`src/rtl/hall_speed_meter.sv`:
```
// hall_speed_meter: per-wheel 3-phase hall commutation decoder measuring direction,
// signed position, commutation period, stall and error count behind an Avalon-MM slave.
module hall_speed_meter #(
  parameter int unsigned CLOCK_SPEED_HZ   = 50_000_000,
  parameter int unsigned NUMBER_OF_WHEELS = 1,
  parameter int unsigned TICK_DIV         = 50,
  parameter int unsigned PERIOD_WIDTH     = 24,
  parameter int unsigned TIMEOUT_TICKS    = 1_000_000,
  parameter int unsigned DEBOUNCE_CYCLES  = 16
) (
  input  logic                          clock,
  input  logic                          reset_n,
  input  logic [3*NUMBER_OF_WHEELS-1:0] hall,
  input  logic [15:0]                   address,
  input  logic                          read,
  input  logic                          write,
  input  logic [31:0]                   writedata,
  output logic [31:0]                   readdata,
  output logic                          waitrequest,
  output logic [NUMBER_OF_WHEELS-1:0]   stall
);

  localparam int unsigned NW  = NUMBER_OF_WHEELS;
  localparam int unsigned HW  = 3 * NUMBER_OF_WHEELS;
  localparam int unsigned DCW = $clog2(DEBOUNCE_CYCLES + 1);
  localparam int unsigned PSW = (TICK_DIV > 1) ? $clog2(TICK_DIV) : 1;
  localparam int unsigned PRW = PERIOD_WIDTH;
  localparam logic [PRW-1:0] TIMEOUT = PRW'(TIMEOUT_TICKS);

  localparam logic [7:0] REG_PERIOD   = 8'h00;
  localparam logic [7:0] REG_STATE    = 8'h01;
  localparam logic [7:0] REG_DIR      = 8'h02;
  localparam logic [7:0] REG_POSITION = 8'h03;
  localparam logic [7:0] REG_ERR      = 8'h04;
  localparam logic [7:0] REG_STALL    = 8'h05;
  localparam logic [31:0] RD_INVALID  = 32'hDEAD_BEEF;

  // Elaboration-time parameter sanity
  if (TICK_DIV == 0 || CLOCK_SPEED_HZ < TICK_DIV) begin : g_bad_tick
    $error("hall_speed_meter: TICK_DIV must be within 1..CLOCK_SPEED_HZ");
  end
  if (NUMBER_OF_WHEELS < 1 || NUMBER_OF_WHEELS > 255) begin : g_bad_wheels
    $error("hall_speed_meter: NUMBER_OF_WHEELS must be within 1..255");
  end
  if (PERIOD_WIDTH < 32 && TIMEOUT_TICKS >= (64'd1 << PERIOD_WIDTH)) begin : g_bad_timeout
    $error("hall_speed_meter: TIMEOUT_TICKS must fit in PERIOD_WIDTH");
  end

  logic [HW-1:0]   sync1_q, sync1_d, sync2_q, sync2_d, deb_q, deb_d;
  logic [DCW-1:0]  dcnt_q [HW];
  logic [DCW-1:0]  dcnt_d [HW];
  logic [PSW-1:0]  presc_q, presc_d;
  logic            tick_c;

  logic [2:0]      acc_q  [NW];
  logic [2:0]      acc_d  [NW];
  logic [1:0]      dir_q  [NW];
  logic [1:0]      dir_d  [NW];
  logic [31:0]     pos_q  [NW];
  logic [31:0]     pos_d  [NW];
  logic [31:0]     err_q  [NW];
  logic [31:0]     err_d  [NW];
  logic [PRW-1:0]  cnt_q  [NW];
  logic [PRW-1:0]  cnt_d  [NW];
  logic [PRW-1:0]  per_q  [NW];
  logic [PRW-1:0]  per_d  [NW];
  logic [NW-1:0]   stall_q, stall_d, bad_q, bad_d;

  logic            rd_phase_q, rd_phase_d;
  logic [31:0]     rdata_q, rdata_d, rd_mux_c;

  function automatic logic [2:0] fwd_of(input logic [2:0] s);
    case (s)
      3'd1:    fwd_of = 3'd3;
      3'd3:    fwd_of = 3'd2;
      3'd2:    fwd_of = 3'd6;
      3'd6:    fwd_of = 3'd4;
      3'd4:    fwd_of = 3'd5;
      3'd5:    fwd_of = 3'd1;
      default: fwd_of = 3'd0;
    endcase
  endfunction

  function automatic logic [2:0] rev_of(input logic [2:0] s);
    case (s)
      3'd3:    rev_of = 3'd1;
      3'd2:    rev_of = 3'd3;
      3'd6:    rev_of = 3'd2;
      3'd4:    rev_of = 3'd6;
      3'd5:    rev_of = 3'd4;
      3'd1:    rev_of = 3'd5;
      default: rev_of = 3'd0;
    endcase
  endfunction

  // Synchronizer, per-bit debounce and the shared tick prescaler
  always_comb begin
    sync1_d = hall;
    sync2_d = sync1_q;
    deb_d   = deb_q;
    for (int i = 0; i < int'(HW); i++) begin
      dcnt_d[i] = '0;
      if (sync2_q[i] != deb_q[i]) begin
        if (dcnt_q[i] == DCW'(DEBOUNCE_CYCLES - 1)) begin
          deb_d[i] = sync2_q[i];
        end else begin
          dcnt_d[i] = dcnt_q[i] + DCW'(1);
        end
      end
    end
    tick_c  = (presc_q == PSW'(TICK_DIV - 1));
    presc_d = tick_c ? '0 : presc_q + PSW'(1);
  end

  // Per-wheel commutation decode, period/stall timing and register writes
  always_comb begin
    logic [2:0]     st_c;
    logic           fwd_c;
    logic           rev_c;
    logic [PRW-1:0] cnt_inc_c;
    st_c      = '0;
    fwd_c     = 1'b0;
    rev_c     = 1'b0;
    cnt_inc_c = '0;
    stall_d   = stall_q;
    bad_d     = '0;
    for (int w = 0; w < int'(NW); w++) begin
      acc_d[w]  = acc_q[w];
      dir_d[w]  = dir_q[w];
      pos_d[w]  = pos_q[w];
      err_d[w]  = err_q[w];
      per_d[w]  = per_q[w];
      st_c      = deb_q[3*w +: 3];
      fwd_c     = 1'b0;
      rev_c     = 1'b0;
      cnt_inc_c = (tick_c && cnt_q[w] != TIMEOUT) ? cnt_q[w] + PRW'(1) : cnt_q[w];
      cnt_d[w]  = cnt_inc_c;

      if (st_c != acc_q[w]) begin
        if (st_c == 3'd0 || st_c == 3'd7) begin
          // Count an illegal code once per occurrence, not once per clock it is held
          bad_d[w] = 1'b1;
          if (!bad_q[w] && err_q[w] != '1) err_d[w] = err_q[w] + 32'd1;
        end else if (acc_q[w] == 3'd0) begin
          acc_d[w] = st_c;
        end else if (st_c == fwd_of(acc_q[w])) begin
          fwd_c = 1'b1;
        end else if (st_c == rev_of(acc_q[w])) begin
          rev_c = 1'b1;
        end else begin
          if (err_q[w] != '1) err_d[w] = err_q[w] + 32'd1;
          acc_d[w] = st_c;
          cnt_d[w] = '0;
        end
      end

      if (fwd_c || rev_c) begin
        acc_d[w] = st_c;
        dir_d[w] = fwd_c ? 2'b01 : 2'b11;
        pos_d[w] = fwd_c ? pos_q[w] + 32'd1 : pos_q[w] - 32'd1;
        if (!stall_q[w]) per_d[w] = cnt_inc_c;
        stall_d[w] = 1'b0;
        cnt_d[w]   = '0;
      end else if (cnt_q[w] == TIMEOUT) begin
        stall_d[w] = 1'b1;
        per_d[w]   = '0;
      end

      if (write && address[7:0] == 8'(w)) begin
        if (address[15:8] == REG_POSITION) pos_d[w] = writedata;
        if (address[15:8] == REG_ERR)      err_d[w] = '0;
      end
    end
  end

  // Read mux; the wheel loop leaves the invalid marker for out-of-range wheels
  always_comb begin
    rd_mux_c = RD_INVALID;
    for (int w = 0; w < int'(NW); w++) begin
      if (address[7:0] == 8'(w)) begin
        case (address[15:8])
          REG_PERIOD:   rd_mux_c = 32'(per_q[w]);
          REG_STATE:    rd_mux_c = {29'd0, acc_q[w]};
          REG_DIR:      rd_mux_c = {{30{dir_q[w][1]}}, dir_q[w]};
          REG_POSITION: rd_mux_c = pos_q[w];
          REG_ERR:      rd_mux_c = err_q[w];
          REG_STALL:    rd_mux_c = {31'd0, stall_q[w]};
          default:      rd_mux_c = RD_INVALID;
        endcase
      end
    end
  end

  // One wait state per read: capture in phase 0, present in phase 1
  always_comb begin
    rd_phase_d = read && !rd_phase_q;
    rdata_d    = rdata_q;
    if (read && !rd_phase_q) rdata_d = rd_mux_c;
  end

  assign waitrequest = read && !rd_phase_q;
  assign readdata    = rdata_q;
  assign stall       = stall_q;

  always_ff @(posedge clock or negedge reset_n) begin
    if (!reset_n) begin
      sync1_q    <= '0;
      sync2_q    <= '0;
      deb_q      <= '0;
      presc_q    <= '0;
      stall_q    <= '1;
      bad_q      <= '0;
      rd_phase_q <= 1'b0;
      rdata_q    <= '0;
      for (int i = 0; i < int'(HW); i++) dcnt_q[i] <= '0;
      for (int w = 0; w < int'(NW); w++) begin
        acc_q[w] <= '0;
        dir_q[w] <= '0;
        pos_q[w] <= '0;
        err_q[w] <= '0;
        cnt_q[w] <= '0;
        per_q[w] <= '0;
      end
    end else begin
      sync1_q    <= sync1_d;
      sync2_q    <= sync2_d;
      deb_q      <= deb_d;
      dcnt_q     <= dcnt_d;
      presc_q    <= presc_d;
      stall_q    <= stall_d;
      bad_q      <= bad_d;
      rd_phase_q <= rd_phase_d;
      rdata_q    <= rdata_d;
      acc_q      <= acc_d;
      dir_q      <= dir_d;
      pos_q      <= pos_d;
      err_q      <= err_d;
      cnt_q      <= cnt_d;
      per_q      <= per_d;
    end
  end

endmodule

```
`config.mk`:
```
export PLATFORM = ihp-sg13g2
export DESIGN_NAME = hall_speed_meter
export DESIGN_NICKNAME = d
export VERILOG_FILES = /design/src/rtl/hall_speed_meter.sv
export SDC_FILE = /design/constraint.sdc
export NUM_CORES = 1
export LEC_CHECK = 0
export BUFFER_PORTS_ARGS = -buffer_cell sg13g2_buf_2
export CAP_MARGIN = 15
export CORE_MARGIN = 20
export CORE_UTILIZATION = 30
export DETAILED_ROUTE_END_ITERATION = 8
export PLACE_DENSITY_LB_ADDON = 0.25
export SYNTH_ARGS = -nofsm -noshare
export SYNTH_HDL_FRONTEND = slang
export SYNTH_SLANG_ARGS = --single-unit
```
`constraint.sdc`:
```
create_clock -name clock -period 2.7 [get_ports clock]
set_input_delay 0.54 -clock clock [delete_from_list [all_inputs] [get_ports clock]]
set_output_delay 0.54 -clock clock [all_outputs]
set_load 0.05 [all_outputs]
```
# After elaboration in Yosys (flattened, before gate mapping)
# Index checks and enable logic that the tools add are counted.
# op_classes
addsub,8
eq_ne,29
muxes,61
reduce_logical,19
# ops
cell,n
$mux W32,14
$mux W24,10
$pmux W32 S6,1
$add A32 B1 Y32 const B,2
$mux W3,13
$pmux W3 S6,2
$ne A32 B32 Y1 const B,1
$sub A32 B1 Y32 const B,1
$mux W5,6
$add A24 B1 Y24 const B,1
$eq A24 B20 Y1 const B,1
$ne A24 B20 Y1 const B,1
$eq A8 B2 Y1 const B,2
$eq A8 B3 Y1 const B,2
$logic_not A8 Y1,2
$add A5 B1 Y5 const B,3
$eq A5 B4 Y1 const B,3
$mux W1,13
$eq A3 B3 Y1 const B,4
$eq A8 B1 Y1 const B,1
$reduce_and A2 Y1,4
$add A6 B1 Y6 const B,1
$eq A3 B2 Y1 const B,2
$eq A3 B3 Y1,2
other kinds (15),25
# word_totals
reg_bits,182
output_inout_bits,34

# Depth between registers and ports, before layout
# logic_depth
word_depth,20
depth_mapped,14
mapped_depth_nobuf,8

# Worst setup path before layout
# OpenSTA, ideal clock, no wires.
# synth_path
path_kind,in2reg
start,input address[15]
end,register pos_q[26] (netlist bit)
arrival_time_ps,1702
t_required_ps,2579
path_slack_ps,877
path_stages,10
path_cell_list,or4_1 nor3_1 and3_1 buf_2 and2_1 buf_1 buf_2 nor3_1 a221oi_1 nor2b_1
# synth_rtl
element,line,source
"start, declared",14,"input logic [15:0] address,"
"end signal, assigned",236,pos_q <= pos_d;
"end, declared",59,logic [31:0] pos_q [NW];

==> summary.md <==
| Metric | Value |
|---|---|
| Clock slew at reported path FFs | `30 ps` |
| Routability cong. | `0.4961` |
| CTS Hold Bufs | `0` |
| Mapped Cells | `1332` |
| Register area | `0.008916 mm²` |
| Reg power frac | `0.559` |
| R2R Setup Slk | `480 ps` |
| CP max FO | `8` |
| Share of cells above drive strength 1 | `0.1090` |
| Reg-to-reg endpoint | `err_q[19]$_DFF_PN0_` |
| CP Capture Type | `register` |
| DP HPWL | `39.57 mm` |
| Via count | `9994` |
| Mapped cell area | `0.02011 mm²` |
| Int Pwr | `5435 µW` |
| Congestion Overflow GR | `0` |
| Stages on the worst setup path | `8` |
| Tcrit/Tclk final | `0.8213` |
| Logic pwr share | `0.032` |
| Unrepaired setup endpoints after global routing | `false` |
| Wire per inst | `33.56 µm` |
| Die X | `298.9 µm` |
| CTS max path bufs | `3` |
| VDD IR max | `8163 µV` |
| Count of pins over their slew limit | `0` |
| Slowest cell on the critical path | `a22oi_1` |
| # rows | `67` |
| Multi-input logic area | `0.009585 mm²` |
| Worst flop-to-flop path startpoint | `err_q[1]$_DFF_PN0_` |
| # nets final | `1533` |
| Worst path arrival time | `2440 ps` |
| Hold Crit Class | `reg -> reg` |
| Metal4 wire length | `1.306 mm` |
| Worst EP required | `2930 ps` |
| Worst Hold End | `sync2_q[0]$_DFF_PN0_` |
| Final Power | `6507 µW` |
| Commonest non-fill, non-tap cell in the layout | `dfrbpq_1` |
| PortBufs | `88` |
| Post-synthesis register bit count | `182` |
| Final instance area | `0.02226 mm²` |
| Max Cap Viol | `0` |
| Num CTS Buffers | `49` |
| Via density | `6.725` |
| Sequential share of the synthesized area | `0.4435` |
| Synth unique cells | `34` |
| Final setup fails | `0` |
| Slew headroom | `0.8086` |
| Final Hold Violating Endpoints | `0` |
| # DRC | `0` |
| Routed Antenna Nets | `0` |
| Final core utilization | `0.3398` |
| Violated checks | `max-fanout violations` |
| Max-fanout violation count | `1` |
| CTS tree | `done` |
| Well tap count | `0` |
| DR iter-0 viols | `436` |
| DR pass1 iterations | `5` |
| Clk sinks | `182` |
| Wire length after detailed routing | `49.86 mm` |
| Diode count | `0` |
| Worst-Skew Late Latency | `380 ps` |
| GRT Total Usage | `0.07243` |
| Critical path's top delay family | `simple AND/OR/NAND/NOR gates` |
| Crit path largest cell delay | `350 ps` |
| Placed insts | `1427` |
| Non-Filler Instances | `1486` |
| Largest net degree at the start of global routing | `17` |
| Leak Pwr | `2.799 µW` |
| Worst slew pin tran | `480.0 ps` |
| Cts repair resizes | `0` |
| Initial Util | `0.3068` |
| WHS Path Cells | `0` |
| R2R cell count | `8` |
| Final setup TNS | `0 ps` |
| Max frequency | `0.4510 GHz` |
| Net Count, Synth | `1387` |
| Hold_sp | `sync1_q[0]$_DFF_PN0_` |
| Avg Cell Area, Syn | `15.09 µm²` |
| Syn-to-layout area delta | `10.74%` |
| Kind of critical path | `reg -> reg` |
| Postcts setup bufs | `0` |
| Initial antenna violation count | `0` |
| NetSw | `1070 µW` |
| Final min period | `2217 ps` |
| Metal2 wire length | `24.26 mm` |
| Clock Skew | `9.418 ps` |
| Critical Path Most Common Cell | `nor2_1` |
| Die Ht | `298.9 µm` |
| CP Launch Type | `register` |
| IO Count | `89` |
| Metal2 Resource Use GR | `0.1653` |
| Status | `complete, but fails checks` |
| Gr busiest metal | `Metal2` |
| DP Area | `0.02071 mm²` |
| Vias in the first global route | `10.18k` |
| CP Cell Sequence | `and4_1, nand4_1, nor4_2, nor2_1, a22oi_1, buf_1, nor2_1, a221oi_1` |
| GR Util Metal4 | `0.0004803` |
| Global-route wire length before repair | `74.73 mm` |
| DIE AREA | `0.08933 mm²` |
| Commonest cells after routing, fill and taps aside | `182 x dfrbpq_1, 134 x buf_1, 129 x nor2_1, 115 x nand2_1, 107 x o21ai_1` |
| Yosys warnings | `1` |
| CTS root buf | `buf_8` |
| Worst path bufs/invs | `1` |
| Wire length on Metal3 | `24.19 mm` |
| Pwr/cell area | `292.3 mW/mm²` |
| Clk pwr share | `0.409` |
| Fillers | `4305` |
| Core area | `0.06552 mm²` |
| Grt Metal3 use | `0.1275` |
| H-tree levels | `5` |
| Sw frac | `0.1644` |
## kinds of logic (layout without fill, tap and decap cells)
| group | after synthesis | after routing | synth area share |
|---|---|---|---|
| buffers and inverters | 201 | 355 | 0.07978 |
| multiplexers | 14 | 14 | 0.01264 |
| flip-flops | 182 | 182 | 0.4435 |
| AND/OR/NAND/NOR | 554 | 554 | 0.2509 |
| XOR/XNOR | 85 | 85 | 0.06137 |
| AO/OA/AOI/OAI | 296 | 296 | 0.1518 |
## state kept, by name, indices dropped and copies added (netlist names), 6 cells and up
name,count
dcnt_q,15
readdata,32
pos_q,32
presc_q,6
err_q,32
cnt_q,24
per_q,24
## synthesized netlist by cell type
master | n | area [µm²]
or3_1 | 13 | 165.1
a22oi_1 | 49 | 531.6
nand2_1 | 115 | 834.6
nor4_1 | 21 | 228.6
buf_8 | 6 | 141.5
nor3_1 | 37 | 335.7
nor4_2 | 6 | 130.6
nor2_1 | 129 | 936.2
and2_1 | 39 | 353.8
nand3_1 | 47 | 426.4
a221oi_1 | 35 | 508.0
a21oi_1 | 82 | 743.9
nand2b_1 | 17 | 154.2
and4_1 | 12 | 174.2
dfrbpq_1 | 182 | 8916
a21o_1 | 20 | 254.0
nand2_2 | 4 | 43.55
xor2_1 | 34 | 493.5
nand4_1 | 39 | 424.6
buf_4 | 16 | 232.2
nor2_2 | 1 | 10.89
or2_1 | 20 | 181.4
o21ai_1 | 107 | 970.7
nor3_2 | 4 | 65.32
inv_1 | 67 | 364.7
buf_2 | 29 | 263.1
nand3b_1 | 6 | 76.20
or4_1 | 7 | 101.6
nor2b_1 | 19 | 172.4
mux2_1 | 14 | 254.0
a21oi_2 | 3 | 43.55
buf_1 | 83 | 602.4
xnor2_1 | 51 | 740.3
and3_1 | 18 | 228.6
## per-layer routing
metal   vias up  part of all wire
Metal5        -            0.0020
Metal3      198              0.49
Metal1     5054                 -
Metal4       12             0.026
Metal2     4730              0.49
## how the worst max path moves through the flow
stage | to | from
final | err_q[19]$_DFF_PN0_ | err_q[1]$_DFF_PN0_
after global placement | readdata[6]$_DFFE_PN0P_ | address[15]
after global routing | err_q[15]$_DFF_PN0_ | deb_q[0]$_DFFE_PN0P_
after detailed placement | readdata[3]$_DFFE_PN0P_ | address[15]
after floorplan | pos_q[26]$_DFF_PN0_ | address[15]
after CTS | err_q[15]$_DFF_PN0_ | deb_q[0]$_DFFE_PN0P_
## power groups by stage
stage	registers, µW	logic, µW	clock network [µW]
3_5_place_dp	3670	207	0
5_1_grt	3640	229	2820
6_report	3640	207	2660
4_1_cts	3630	208	2700
2_1_floorplan	3640	132	0
3_3_place_gp	3660	205	0
## per-stage QoR
step	setup WS, ps	hold WS [ps]
floorplan	876.8	183.6
global placement	416.2	186.8
detailed placement	371.7	187.3
CTS	546.8	195.6
global route	352.5	197.7
finish	482.6	194.3
## layout make-up
type	instances	area share
multi-input combinational	949	0.4305
sequential	182	0.4005
timing repair buffer	229	0.08263
clock buffer	49	0.06756
inverter	67	0.01638
clock inverter	10	0.002445
No activity file was read; power rests on OpenSTA's default activity.
